### src/rtl/mips_alu.sv
// Execute-stage ALU: add/sub/and/or/logical shifts with one cycle of latency.
// Result, zero and overflow are registered and held while in_valid is low.
module mips_alu #(
    parameter int WIDTH = 32,
    parameter int SHW   = 5
) (
    input  logic             clk,
    input  logic             rst,
    input  logic             in_valid,
    input  logic [SHW-1:0]   shamt,
    input  logic [WIDTH-1:0] src1,
    input  logic [WIDTH-1:0] src2,
    input  logic [5:0]       operation,
    output logic [WIDTH-1:0] result,
    output logic             zero,
    output logic             overflow,
    output logic             out_valid
);

    typedef enum logic [5:0] {
        OP_ADD = 6'd27,
        OP_SUB = 6'd28,
        OP_AND = 6'd29,
        OP_OR  = 6'd30,
        OP_SRL = 6'd31,
        OP_SLL = 6'd32
    } op_e;

    logic [WIDTH-1:0] sum;
    logic [WIDTH-1:0] diff;
    logic [WIDTH-1:0] result_d, result_q;
    logic             overflow_d, overflow_q;
    logic             zero_q;
    logic             valid_q;

    assign sum  = src1 + src2;
    assign diff = src1 - src2;

    always_comb begin
        // NOTE: defaults first so every path assigns both outputs; no latch is inferred.
        result_d   = '0;
        overflow_d = 1'b0;
        case (operation)
            OP_ADD: begin
                result_d   = sum;
                overflow_d = (src1[WIDTH-1] == src2[WIDTH-1]) &&
                             (sum[WIDTH-1] != src1[WIDTH-1]);
            end
            OP_SUB: begin
                result_d   = diff;
                overflow_d = (src1[WIDTH-1] != src2[WIDTH-1]) &&
                             (diff[WIDTH-1] != src1[WIDTH-1]);
            end
            OP_AND:  result_d = src1 & src2;
            OP_OR:   result_d = src1 | src2;
            OP_SRL:  result_d = src1 >> shamt;
            OP_SLL:  result_d = src1 << shamt;
            default: result_d = '0;
        endcase
    end

    // Reset values describe an all-zero result, so zero comes up asserted.
    always_ff @(posedge clk or posedge rst) begin
        // NOTE: non-blocking so every register samples pre-edge values.
        if (rst) begin
            result_q   <= '0;
            zero_q     <= 1'b1;
            overflow_q <= 1'b0;
            valid_q    <= 1'b0;
        end else begin
            valid_q <= in_valid;
            if (in_valid) begin
                result_q   <= result_d;
                zero_q     <= (result_d == '0);
                overflow_q <= overflow_d;
            end
        end
    end

    assign result    = result_q;
    assign zero      = zero_q;
    assign overflow  = overflow_q;
    assign out_valid = valid_q;

endmodule

### config.mk
export PLATFORM = ihp-sg13g2
export DESIGN_NAME = mips_alu
export DESIGN_NICKNAME = d
export VERILOG_FILES = /design/src/rtl/mips_alu.sv
export SDC_FILE = /design/constraint.sdc
export NUM_CORES = 1
export LEC_CHECK = 0
export BUFFER_PORTS_ARGS = -buffer_cell sg13g2_buf_2
export CAP_MARGIN = 10
export CORE_UTILIZATION = 30
export CTS_CLUSTER_SIZE = 5
export DETAILED_ROUTE_END_ITERATION = 8
export MAX_ROUTING_LAYER = Metal4
export PLACE_DENSITY = 0.58
export SLEW_MARGIN = 20
export SYNTH_ARGS = -nofsm -noshare
export SYNTH_HDL_FRONTEND = slang
export SYNTH_SLANG_ARGS = --single-unit
export TNS_END_PERCENT = 1
### constraint.sdc
create_clock -name clk -period 2.2 [get_ports clk]
set_input_delay 0 -clock clk [delete_from_list [all_inputs] [get_ports clk]]
set_output_delay 0 -clock clk [all_outputs]
set_load 0.05 [all_outputs]
### Word-level counts from Yosys, hierarchy flattened

Cells that the tools add are included.

* shift operators: 2
* add/sub/neg operators: 2
* mux-type cells: 2
* bitwise operators: 2
* equal/unequal tests: 10
* reductions and logical operators: 3

Operator list (number)
* 32-bit one-hot mux with 6 select lines: 1
* 32-bit adder: 1
* 32-bit bitwise AND: 1
* 32-bit zero test: 1
* 32-bit bitwise OR: 1
* 32-bit by 5-bit left shift with 32-bit output: 1
* 32-bit by 5-bit right shift with 32-bit output: 1
* 32-bit subtractor: 1
* 6-bit by 5-bit equality test with 1-bit output, second input constant: 5
* 6-bit equality test, second input constant: 1
* 1-bit inequality test: 3
* 1-bit logical AND: 2
* 1-bit one-hot mux with 2 select lines: 1
* 1-bit equality test: 1

* register bits: 35
* output and inout bits: 35
* word-level logic and storage cells: 25

### Longest topological paths before layout

Gate-level depths: netlist of run 1.

* word-level depth: 4
* gate-level depth with buffers: 22

### Worst setup path after synthesis of run 1

Ideal clock, no wire load.

* kind: input -> register
* start point: input port shamt[1]
* end point: register zero_q (netlist: zero)
* library setup time: 132 ps
* data required time: 2068 ps
* arrival: 2286 ps
* setup slack: -218 ps
* cell stages on the path: 17
* cell sequence: buf_1 -> buf_2 -> buf_2 -> mux2_1 -> mux4_1 -> mux2_1 -> a22oi_1 -> nand4_1 -> or4_1 -> nor4_1 -> nand4_1 -> nor4_1 -> nand4_1 -> nor4_1 -> nand4_1 -> nor4_2 -> a22oi_1

* word-level cells in the longest chain between the ends: 3
* elaborated cells on any way between the ends: 4

RTL lines
* start: declaration: RTL line 10 `input logic [SHW-1:0] shamt,`
* 32-bit by 5-bit left shift with 32-bit output / 32-bit by 5-bit right shift with 32-bit output (equally long branches): RTL line 57, 56
* 32-bit one-hot mux with 6 select lines *: RTL line 43 `case (operation)`
* 32-bit zero test *: RTL line 74 `zero_q <= (result_d == '0);`
* end signal: assignment: RTL line 74
* end: declaration: RTL line 33 `logic zero_q;`

Mark *: on every way between the ends. The rest lies on a longest branch, timed or not.
A chain may end at the register's enable or synchronous reset.

### Worst setup path after layout of run 1

Ends and elaborated chain as after synthesis.

==> results of run 1 <==
-- final timing paths --
path / endpoint / start / slack [ns] / depth (start not counted)
setup / recovery: zero / shamt[1] / -0.65 / 19
hold / removal: result[9] / in_valid / 0.09 / 3
setup reg to reg: result[7] / result[7] / 1.77 / 2
hold reg to reg: result[30] / result[30] / 0.29 / 2
max in group asynchronous: result[30] / rst / 1.59 / 4
min in group asynchronous: result[6] / rst / 0.23 / 2
-- where the power goes --
part           internal (mW)  switching (mW)
combinational          0.915            1.10
sequential             0.912          0.0139
clock                  0.307           0.177
-- tightest hold or removal path, delay by kind of cell --
family,cells,cell delay (ns)
AO/OA/AOI/OAI,1,0.07
buffers and inverters,2,0.15
-- layout by cell type (no fill, tap or decap), types with 32 or more instances in the layout --
master / netlist / routed
nor2b_1: 43 / 42
or2_1: 32 / 32
a221oi_1: 62 / 62
a21o_1: 45 / 44
buf_8: 6 / 48
buf_4: 18 / 32
a21oi_1: 125 / 122
o21ai_1: 140 / 140
nand3_1: 50 / 50
nor3_1: 56 / 49
nand2b_1: 48 / 48
nand4_1: 33 / 33
inv_1: 55 / 59
a22oi_1: 70 / 70
buf_1: 155 / 648
nand2_1: 154 / 148
and2_1: 46 / 44
dfrbpq_1: 35 / 35
buf_2: 56 / 194
mux2_1: 139 / 124
nor2_1: 138 / 132
-- layer usage --
metal,up-vias,global-route usage (%),share of wire [%]
Metal2,7122,25.5,45
Metal4,0,0.307,7.8
Metal1,7336,-,-
Metal3,818,18.3,48
Metal5,-,-,0
-- state kept, by name, indices dropped and copies added, names as in the netlist --
signal,count
result,32
out_valid,1
overflow,1
zero,1
-- area by class of cell --
cell class,instances,area share (%)
clock buffers,9,0.838
flip-flops and latches,35,6.77
multi-input cells,1337,58.6
repair buffers,921,32.4
inverters,57,1.25
clock inverters,5,0.107
-- cell families after synthesis --
family | count (synthesis)
flops | 35
mux | 152
xor+xnor | 41
simple gates | 701
buf+inv | 293
compound gates | 443
-- metrics by stage --
step / setup slack (ns) / instances / utilization [%] / TNS (ns)
6_report: -0.651 / 2364 / 41.4 / -3.58
3_3_place_gp: -1.00 / 2244 / 38.3 / -3.84
3_5_place_dp: -1.02 / 2244 / 38.3 / -4.71
5_1_grt: -0.772 / 2364 / 41.4 / -5.94
2_1_floorplan: -0.124 / 1665 / - / -0.240
4_1_cts: -0.514 / 2358 / 41.0 / -3.23
-- repair_timing --
item / in CTS / in global routing
pin swaps: 80 / 25
hold buffers: 0 / 0
setup buffers: 100 / 15
gates resized for setup: 92 / 37
gates cloned: 0 / 0
endpoints found under the setup margin: 9 / 19
==> run_results.csv, run 1 <==
group,metric,value,unit
outcome,status,"finished, violations left",
outcome,failed_checks,"negative setup slack",
die,initial_utilization,30.5,%
sta,period_needed,2.85,ns
global_routing,grt_pass1_vias,14983,
worst_setup_path,critical_path_class,"input port to flop",
worst_setup_path,slowest_delay,0.24,ns
sta,slew_headroom,84.5,%
sta,fin_skew,0,ns
placed_design,hpwl,58.2,mm
cts,ctsLongestPathBuffers,2,
detailed_routing,wl_metal4,5.36,mm
pwr,power_leakage,2370,nW
sta,drv_fanout,0,
logic_synthesis,ys_seq_area_share,9.18,%
pwr,p_total,3.43,mW
logic_synthesis,yosys_warnings,1,
die,fp.dieH,285,µm
worst_setup_path,cp_data_required_time,2.24,ns
sta,fin_hold_ws,0.0865,ns
logic_synthesis,synth-simple-area-share,33.8,%
worst_setup_path,crit_path_start_kind,"input port",
global_routing,grt_start_max_net_pins,9,
sta,hold_viol_final,0,
placed_design,dpl-instance-area,0.0234,mm²
global_routing,globalRouteTotalUtil,15.0,%
logic_synthesis,synth_nets,1743,
die,taps,0,
sta,worst_pin_slew,0.388,ns
placed_design,numPortBuffers,112,
cts,insertion_delay,0.17,ns
cts,cts_tree,"done",
logic_synthesis,synth.area.top_cells,"mux2_1, dfrbpq_1, o21ai_1",
detailed_routing,ant_nets,0,
logic_synthesis,synth_comb_area_leader,"simple AND/OR/NAND/NOR gates",
die,io_pins,113,
detailed_routing,wirelength,68.7,mm
pwr,powerDensity,135,mW/mm²
finish,design_area,0.0253,mm²
logic_synthesis,syn_area_per_cell,11.2,µm²
global_routing,grt.overflow.total,0,
logic_synthesis,synth_top_area_cell,"mux2_1",
worst_setup_path,critPathBufInv,5,
finish,multi_input_area,0.0148,mm²
logic_synthesis,yosysMostFrequentCell,"buf_1",
sta,fmaxAchievable,351,MHz
logic_synthesis,syn_inst,1665,
sta,setup_ws,-0.651,ns
logic_synthesis,synth_seq_cells,35,
global_routing,grt_pass1_wl,103,mm
sta,finalMaxSlewViolations,0,
cts,cts_made_buffers,9,
logic_synthesis,synth_cell_types,39,
worst_setup_path,path_delay_family,"simple AND/OR/NAND/NOR gates",
die,die_area,0.0810,mm²
worst_setup_path,cp_cell_sequence,"buf_16, buf_8, buf_2, mux2_2, mux4_1, mux2_1, a22oi_1, nand4_1, buf_1, or4_1, nor4_2, nand4_1, nor4_2, buf_2, nand4_1, nor4_2, nand4_1, nor4_2, a22oi_1",
logic_synthesis,synth_compound_area_share,24.9,%
cts,cts_root_buffer,"buf_8",
worst_setup_path,arrival,2.89,ns
cts,cts_htree_levels,3,
cts,clkTransAtPathRegs,0.03,ns
finish,seqCellArea,0.00171,mm²
detailed_routing,remaining_drc_errors,0,
job,maxCapViolations,0,
placed_design,routabilityCongestion,0.787,
worst_setup_path,critical-path-slowest-cell,"nand4_1",
detailed_routing,routedWlPerCell,29.1,µm
logic_synthesis,syn_area,0.0187,mm²
sta,period_share,130,%
sta,finalSetupViolCount,12,
worst_setup_path,end_kind,"flop",
detailed_routing,viasPerCell,6.46,
die,dieWidth,285,µm
logic_synthesis,synth_mux_area_share,16.2,%
logic_synthesis,yosys-top-cells-count,"buf_1, nand2_1, o21ai_1, mux2_1, nor2_1",
finish,nFillCells,4030,
finish,drive_gt1_share,15.0,%
worst_setup_path,path_max_fanout,5,
detailed_routing,drtIter0Drc,1390,
logic_synthesis,synth-xor-area-share,3.19,%
logic_synthesis,ys.flop_type,"dfrbpq_1",
detailed_routing,vias,15276,
detailed_routing,first_pass_iters,5,
pwr,ir_drop,0.00568,V
die,core_area,0.0612,mm²
global_routing,antenna_found_initial,0,
cts,clkSinkCount,35,
finish,area_growth_syn_to_layout,35.6,%
sta,grt_setup_unrepaired,"true",
detailed_routing,route.layer.metal2.wl,30.7,mm
logic_synthesis,synth_top_area_share,13.5,%
finish,nets,2439,
finish,diodes,0,
min_path,hold_class,"input port to flop",
die,rows,65,
detailed_routing,dr_wl_metal3,32.7,mm
Note: power is estimated with default switching activity, not from simulation.
==> run 2, diff against run 1 <==
--- a/config.mk
+++ b/config.mk
@@ -11,7 +11,7 @@
 export CTS_CLUSTER_SIZE = 5
 export DETAILED_ROUTE_END_ITERATION = 8
 export MAX_ROUTING_LAYER = Metal4
-export PLACE_DENSITY = 0.58
+export PLACE_DENSITY = 0.54
 export SLEW_MARGIN = 20
 export SYNTH_ARGS = -nofsm -noshare
 export SYNTH_HDL_FRONTEND = slang
==> run 2 against run 1 <==
Cell count down 5.2%. Register-to-register slack about the same. Clock power about the same. Combinational power down 8%. The run still ends with negative setup slack unresolved. Maximum frequency down 5.2%. Utilization down 2.8 points. Clock-buffer cell count unchanged. Via count down 5.4%. Setup slack worse by 0.15 ns. Largest cell class unchanged.
==> run_results.csv, run 2 (synthesized netlist as in run 1, its figures left out) <==
group,metric,value,unit
outcome,status,"finished, violations left",
outcome,failed_checks,"negative setup slack",
worst_setup_path,path_delay_family,"simple AND/OR/NAND/NOR gates",
die,dieWidth,285,µm
global_routing,antenna_found_initial,0,
finish,drive_gt1_share,12.4,%
cts,clkSinkCount,35,
worst_setup_path,end_kind,"flop",
worst_setup_path,critPathBufInv,5,
detailed_routing,drtIter0Drc,1039,
sta,hold_viol_final,0,
placed_design,dpl-instance-area,0.0232,mm²
pwr,p_comb_share,56.7,%
finish,layout_common_cells,"buf_1, buf_2, nand2_1",
worst_setup_path,cpMostUsedCell,"buf_2",
cts,cts_htree_levels,3,
finish,diodes,0,
global_routing,globalRouteTotalUtil,14.6,%
sta,slew_headroom,74.9,%
die,rows,65,
pwr,ir_drop,0.00391,V
finish,largest_reg_flops,32,
placed_design,hpwl,58.3,mm
detailed_routing,first_pass_iters,5,
finish,design_area,0.0236,mm²
cts,cts_made_buffers,9,
worst_setup_path,slowest_delay,0.42,ns
sta,period_needed,3.01,ns
finish,nets,2316,
sta,drv_fanout,0,
die,io_pins,113,
pwr,clockPowerShare,14.9,%
cts,cts_root_buffer,"buf_8",
worst_setup_path,arrival,3.04,ns
global_routing,grt_pass1_vias,14263,
detailed_routing,vias,14444,
pwr,power_leakage,2440,nW
global_routing,grt_pass1_wl,99.3,mm
worst_setup_path,crit_path_start_kind,"input port",
sta,setup_ws,-0.806,ns
die,taps,0,
cts,cts_tree,"done",
worst_setup_path,cp_cell_sequence,"buf_2, buf_2, a22oi_1, buf_2, nor3_2, o21ai_1, a221oi_1, buf_2, nand3_1, nand4_1, xnor2_1, a221oi_1, nand4_1, nor4_1, buf_2, nand4_1, nor4_2, nand4_1, nor4_2, a22oi_1",
finish,layout_commonest_cell,"buf_1",
worst_setup_path,cp_data_required_time,2.24,ns
sta,finalMaxSlewViolations,0,
pwr,power_switching,1.25,mW
global_routing,grt_start_max_net_pins,9,
min_path,hold_class,"input port to flop",
sta,period_share,137,%
detailed_routing,ant_nets,0,
die,fp.dieH,285,µm
cts,insertion_delay,0.17,ns
pwr,powerDensity,139,mW/mm²
detailed_routing,routedWlPerCell,29.8,µm
detailed_routing,remaining_drc_errors,0,
detailed_routing,wirelength,66.8,mm
pwr,p_total,3.27,mW
die,die_area,0.0810,mm²
placed_design,routabilityCongestion,0.714,
finish,post-route-util,38.5,%
die,core_area,0.0612,mm²
worst_setup_path,critical_path_class,"input port to flop",
worst_setup_path,critical-path-slowest-cell,"a221oi_1",
sta,fin_skew,0,ns
sta,worst_pin_slew,0.629,ns
sta,grt_setup_unrepaired,"true",
placed_design,numPortBuffers,112,
cts,clkTransAtPathRegs,0.02,ns
pwr,power.internal,2.02,mW
sta,finalSetupViolCount,11,
global_routing,grt.overflow.total,0,
finish,area_growth_syn_to_layout,26.3,%
pwr,switching_share,38.2,%
sta,fmaxAchievable,333,MHz
detailed_routing,viasPerCell,6.45,
job,maxCapViolations,0,
cts,ctsLongestPathBuffers,2,
die,initial_utilization,30.5,%
pwr,seqPwrFrac,28.3,%
worst_setup_path,path_max_fanout,3,
run 2: cell types whose count changed in the layout (fill, tap and decap cells not counted), moves of 9 or more:
cell,change
buf_1,-86
buf_8,-21
mux2_1,+11
mux2_2,-11
nor4_1,+9
nor4_2,-9
run 2: worst register-to-register path: stages (launching register included):
cell	delay [ns]
dfrbpq_1	0.18
inv_1	0.04
a21oi_1	0.07
run 2: stage by stage:
| step | TNS, ns | hold WS, ns | worst slack, ns | std cells |
|---|---|---|---|---|
| floorplan | -0.240 | 0.0322 | -0.124 | 1665 |
| global placement | -4.80 | 0.250 | -1.07 | 2222 |
| detailed placement | -5.53 | 0.250 | -1.09 | 2222 |
| CTS | -2.65 | 0.0699 | -0.743 | 2238 |
| global route | -5.02 | 0.0851 | -0.931 | 2241 |
| finish | -2.80 | 0.0757 | -0.806 | 2241 |
run 2: area by class of cell:
| cell class | instances | area, µm² |
|---|---|---|
| multi-input combinational | 1337 | 14600 |
| fill | 4184 | 37600 |
| clock buffer | 9 | 212 |
| inverter | 57 | 314 |
| clock inverter | 5 | 27.2 |
| timing repair buffer | 798 | 6680 |
| sequential | 35 | 1710 |
run 2: layer usage:
metal   up-vias  share of wire (%)  global-route usage (%)  wire (µm)
Metal1     7090                  -                       -          -
Metal2     6705                 45                    24.1      29900
Metal3      649                 48                    18.1      32200
Metal4        0                7.0                   0.477       4710
Metal5        -                  0                       -          0
run 2: final timing paths:
path | startpoint | end | slack (ns) | cells past startpoint
max in group asynchronous | rst | result[12] | 1.53 | 4
min in group asynchronous | rst | result[2] | 0.13 | 2
hold / removal | in_valid | out_valid | 0.08 | 2
setup reg to reg | result[9] | result[9] | 1.78 | 2
hold reg to reg | result[28] | result[28] | 0.30 | 2
setup / recovery | src2[0] | zero | -0.81 | 20
run 2: repair_timing:
| action | in CTS | in global routing |
|---|---|---|
| resized for setup | 11 | 6 |
| hold buffers | 0 | 0 |
| endpoints found under the setup margin | 12 | 15 |
| setup buffers | 2 | 3 |
| cloned | 0 | 0 |
| pin swaps | 13 | 15 |
run 2: power groups by stage:
stage / Sequential, mW / Clock (mW) / Combinational, mW
2_1_floorplan: 1.00 / 0 / 1.06
3_3_place_gp: 0.932 / 0 / 1.78
3_5_place_dp: 0.933 / 0 / 1.80
4_1_cts: 0.927 / 0.494 / 1.81
5_1_grt: 0.930 / 0.529 / 2.00
6_report: 0.926 / 0.489 / 1.86
==> run 3, diff against run 2 <==
--- a/config.mk
+++ b/config.mk
@@ -12,6 +12,7 @@
 export DETAILED_ROUTE_END_ITERATION = 8
 export MAX_ROUTING_LAYER = Metal4
 export PLACE_DENSITY = 0.54
+export SETUP_SLACK_MARGIN = 0.2
 export SLEW_MARGIN = 20
 export SYNTH_ARGS = -nofsm -noshare
 export SYNTH_HDL_FRONTEND = slang
==> run 3 against run 2 <==
The run still ends with negative setup slack unresolved. Clock power is essentially flat. Non-clock buffer count is the same. Register-to-register slack is essentially flat. Flip-flop and latch count is the same. Sequential share of layout area is essentially flat. Maximum frequency grew 0.69%. Via count grew 0.14%. Critical endpoint unchanged. Largest cell class unchanged. Highest routed layer unchanged.
==> run_results.csv, run 3 (synthesized netlist as in run 1, its figures left out) <==
group,metric,value,unit
outcome,status,"finished, violations left",
outcome,failed_checks,"negative setup slack",
finish,design_area,0.0237,mm²
global_routing,grt_pass1_wl,99.3,mm
detailed_routing,vias,14464,
cts,ctsLongestPathBuffers,2,
global_routing,antenna_found_initial,0,
job,maxCapViolations,0,
sta,period_needed,2.99,ns
die,initial_utilization,30.5,%
worst_setup_path,critical_path_class,"input port to flop",
global_routing,grt_start_max_net_pins,9,
min_path,hold_class,"input port to flop",
placed_design,dpl-instance-area,0.0232,mm²
detailed_routing,ant_nets,0,
die,die_area,0.0810,mm²
detailed_routing,wirelength,66.7,mm
worst_setup_path,arrival,3.02,ns
finish,layout_commonest_cell,"buf_1",
finish,drive_gt1_share,12.8,%
detailed_routing,viasPerCell,6.45,
die,taps,0,
cts,cts_made_buffers,9,
cts,cts_htree_levels,3,
detailed_routing,first_pass_iters,5,
cts,insertion_delay,0.17,ns
finish,nets,2316,
die,core_area,0.0612,mm²
detailed_routing,drtIter0Drc,1091,
finish,largest_reg_flops,32,
sta,grt_setup_unrepaired,"true",
sta,fin_skew,0,ns
die,io_pins,113,
sta,slew_headroom,78.4,%
sta,fmaxAchievable,335,MHz
sta,drv_fanout,0,
die,dieWidth,285,µm
cts,cts_root_buffer,"buf_8",
die,rows,65,
die,fp.dieH,285,µm
worst_setup_path,path_max_fanout,8,
pwr,powerDensity,138,mW/mm²
worst_setup_path,crit_path_start_kind,"input port",
sta,hold_viol_final,0,
sta,worst_pin_slew,0.542,ns
cts,clkSinkCount,35,
finish,diodes,0,
detailed_routing,routedWlPerCell,29.8,µm
sta,setup_ws,-0.786,ns
detailed_routing,remaining_drc_errors,0,
sta,finalSetupViolCount,11,
global_routing,globalRouteTotalUtil,14.6,%
sta,period_share,136,%
cts,cts_tree,"done",
cts,clkTransAtPathRegs,0.02,ns
global_routing,grt.overflow.total,0,
finish,layout_common_cells,"buf_1, buf_2, nand2_1",
placed_design,routabilityCongestion,0.714,
placed_design,hpwl,58.3,mm
pwr,ir_drop,0.00391,V
finish,area_growth_syn_to_layout,26.7,%
pwr,power_leakage,2430,nW
global_routing,grt_pass1_vias,14271,
pwr,p_total,3.27,mW
placed_design,numPortBuffers,112,
worst_setup_path,end_kind,"flop",
worst_setup_path,cp_data_required_time,2.24,ns
sta,finalMaxSlewViolations,0,
run 3: cell types whose count changed in the layout (fill, tap and decap cells not counted):
| cell | previous run | this run |
|---|---|---|
| nor3_2 | 5 | 7 |
| buf_8 | 27 | 29 |
| a21oi_1 | 125 | 124 |
| buf_2 | 187 | 188 |
| nor4_2 | 10 | 13 |
| buf_1 | 562 | 559 |
| nor3_1 | 54 | 52 |
| nor4_1 | 29 | 26 |
| a21oi_2 | 1 | 2 |
run 3: layer usage:
| layer | routed length [µm] | vias to the layer above | track usage (%) |
|---|---|---|---|
| Metal5 | 0 | - | - |
| Metal4 | 4970 | 0 | 0.477 |
| Metal3 | 32200 | 649 | 18.1 |
| Metal2 | 29600 | 6725 | 24.1 |
| Metal1 | - | 7090 | - |
run 3: where the power goes:
part	internal (mW)	total, mW	switching, mW
combinational	0.804	1.86	1.05
clock	0.307	0.489	0.180
sequential	0.912	0.926	0.0145
run 3: worst max-delay path: stages:
cell and delay (ns):
buf_4 0.11, buf_8 0.11, buf_2 0.11, buf_1 0.14, a21oi_1 0.10, buf_1 0.13, buf_1 0.10, a221oi_1 0.23
o21ai_1 0.09, a21o_1 0.16, a221oi_1 0.32, nand4_1 0.28, nor4_1 0.18, buf_2 0.15, nand4_1 0.25, nor4_2 0.18
nand4_1 0.17, nor4_2 0.12, a22oi_1 0.07
run 3: layout make-up:
| cell class | count | area, µm² |
|---|---|---|
| repair buffers | 798 | 6720 |
| fillers | 4171 | 37500 |
| clock inverters | 5 | 27.2 |
| clock buffers | 9 | 212 |
| flip-flops and latches | 35 | 1710 |
| multi-input cells | 1337 | 14700 |
| inverters | 57 | 314 |
run 3: through the flow:
step	setup slack (ns)	hold slack, ns	util, %	instances	setup TNS [ns]
final	-0.786	0.0743	38.7	2241	-2.70
after global routing	-0.931	0.0851	38.7	2241	-4.87
after CTS	-0.743	0.0699	38.5	2238	-2.54
after detailed placement	-1.09	0.250	38.0	2222	-5.53
after global placement	-1.07	0.250	38.0	2222	-4.80
after floorplan	-0.124	0.0322	-	1665	-0.240
run 3: final timing paths:
check / from / endpoint / slack [ns] / depth (start not counted)
max: shamt[1] / zero / -0.79 / 19
min: in_valid / out_valid / 0.07 / 2
max reg2reg: result[9] / result[9] / 1.78 / 2
min reg2reg: result[28] / result[28] / 0.30 / 2
max in group asynchronous: rst / result[12] / 1.53 / 4
min in group asynchronous: rst / result[2] / 0.13 / 2
run 3: what timing repair did:
action | CTS | global route
pin swaps | 27 | 25
endpoints found under the hold margin | 0 | 0
gates resized for setup | 17 | 12
setup endpoints to repair | 17 | 23
hold buffers | 0 | 0
cloned | 0 | 0
setup buffers | 2 | 3
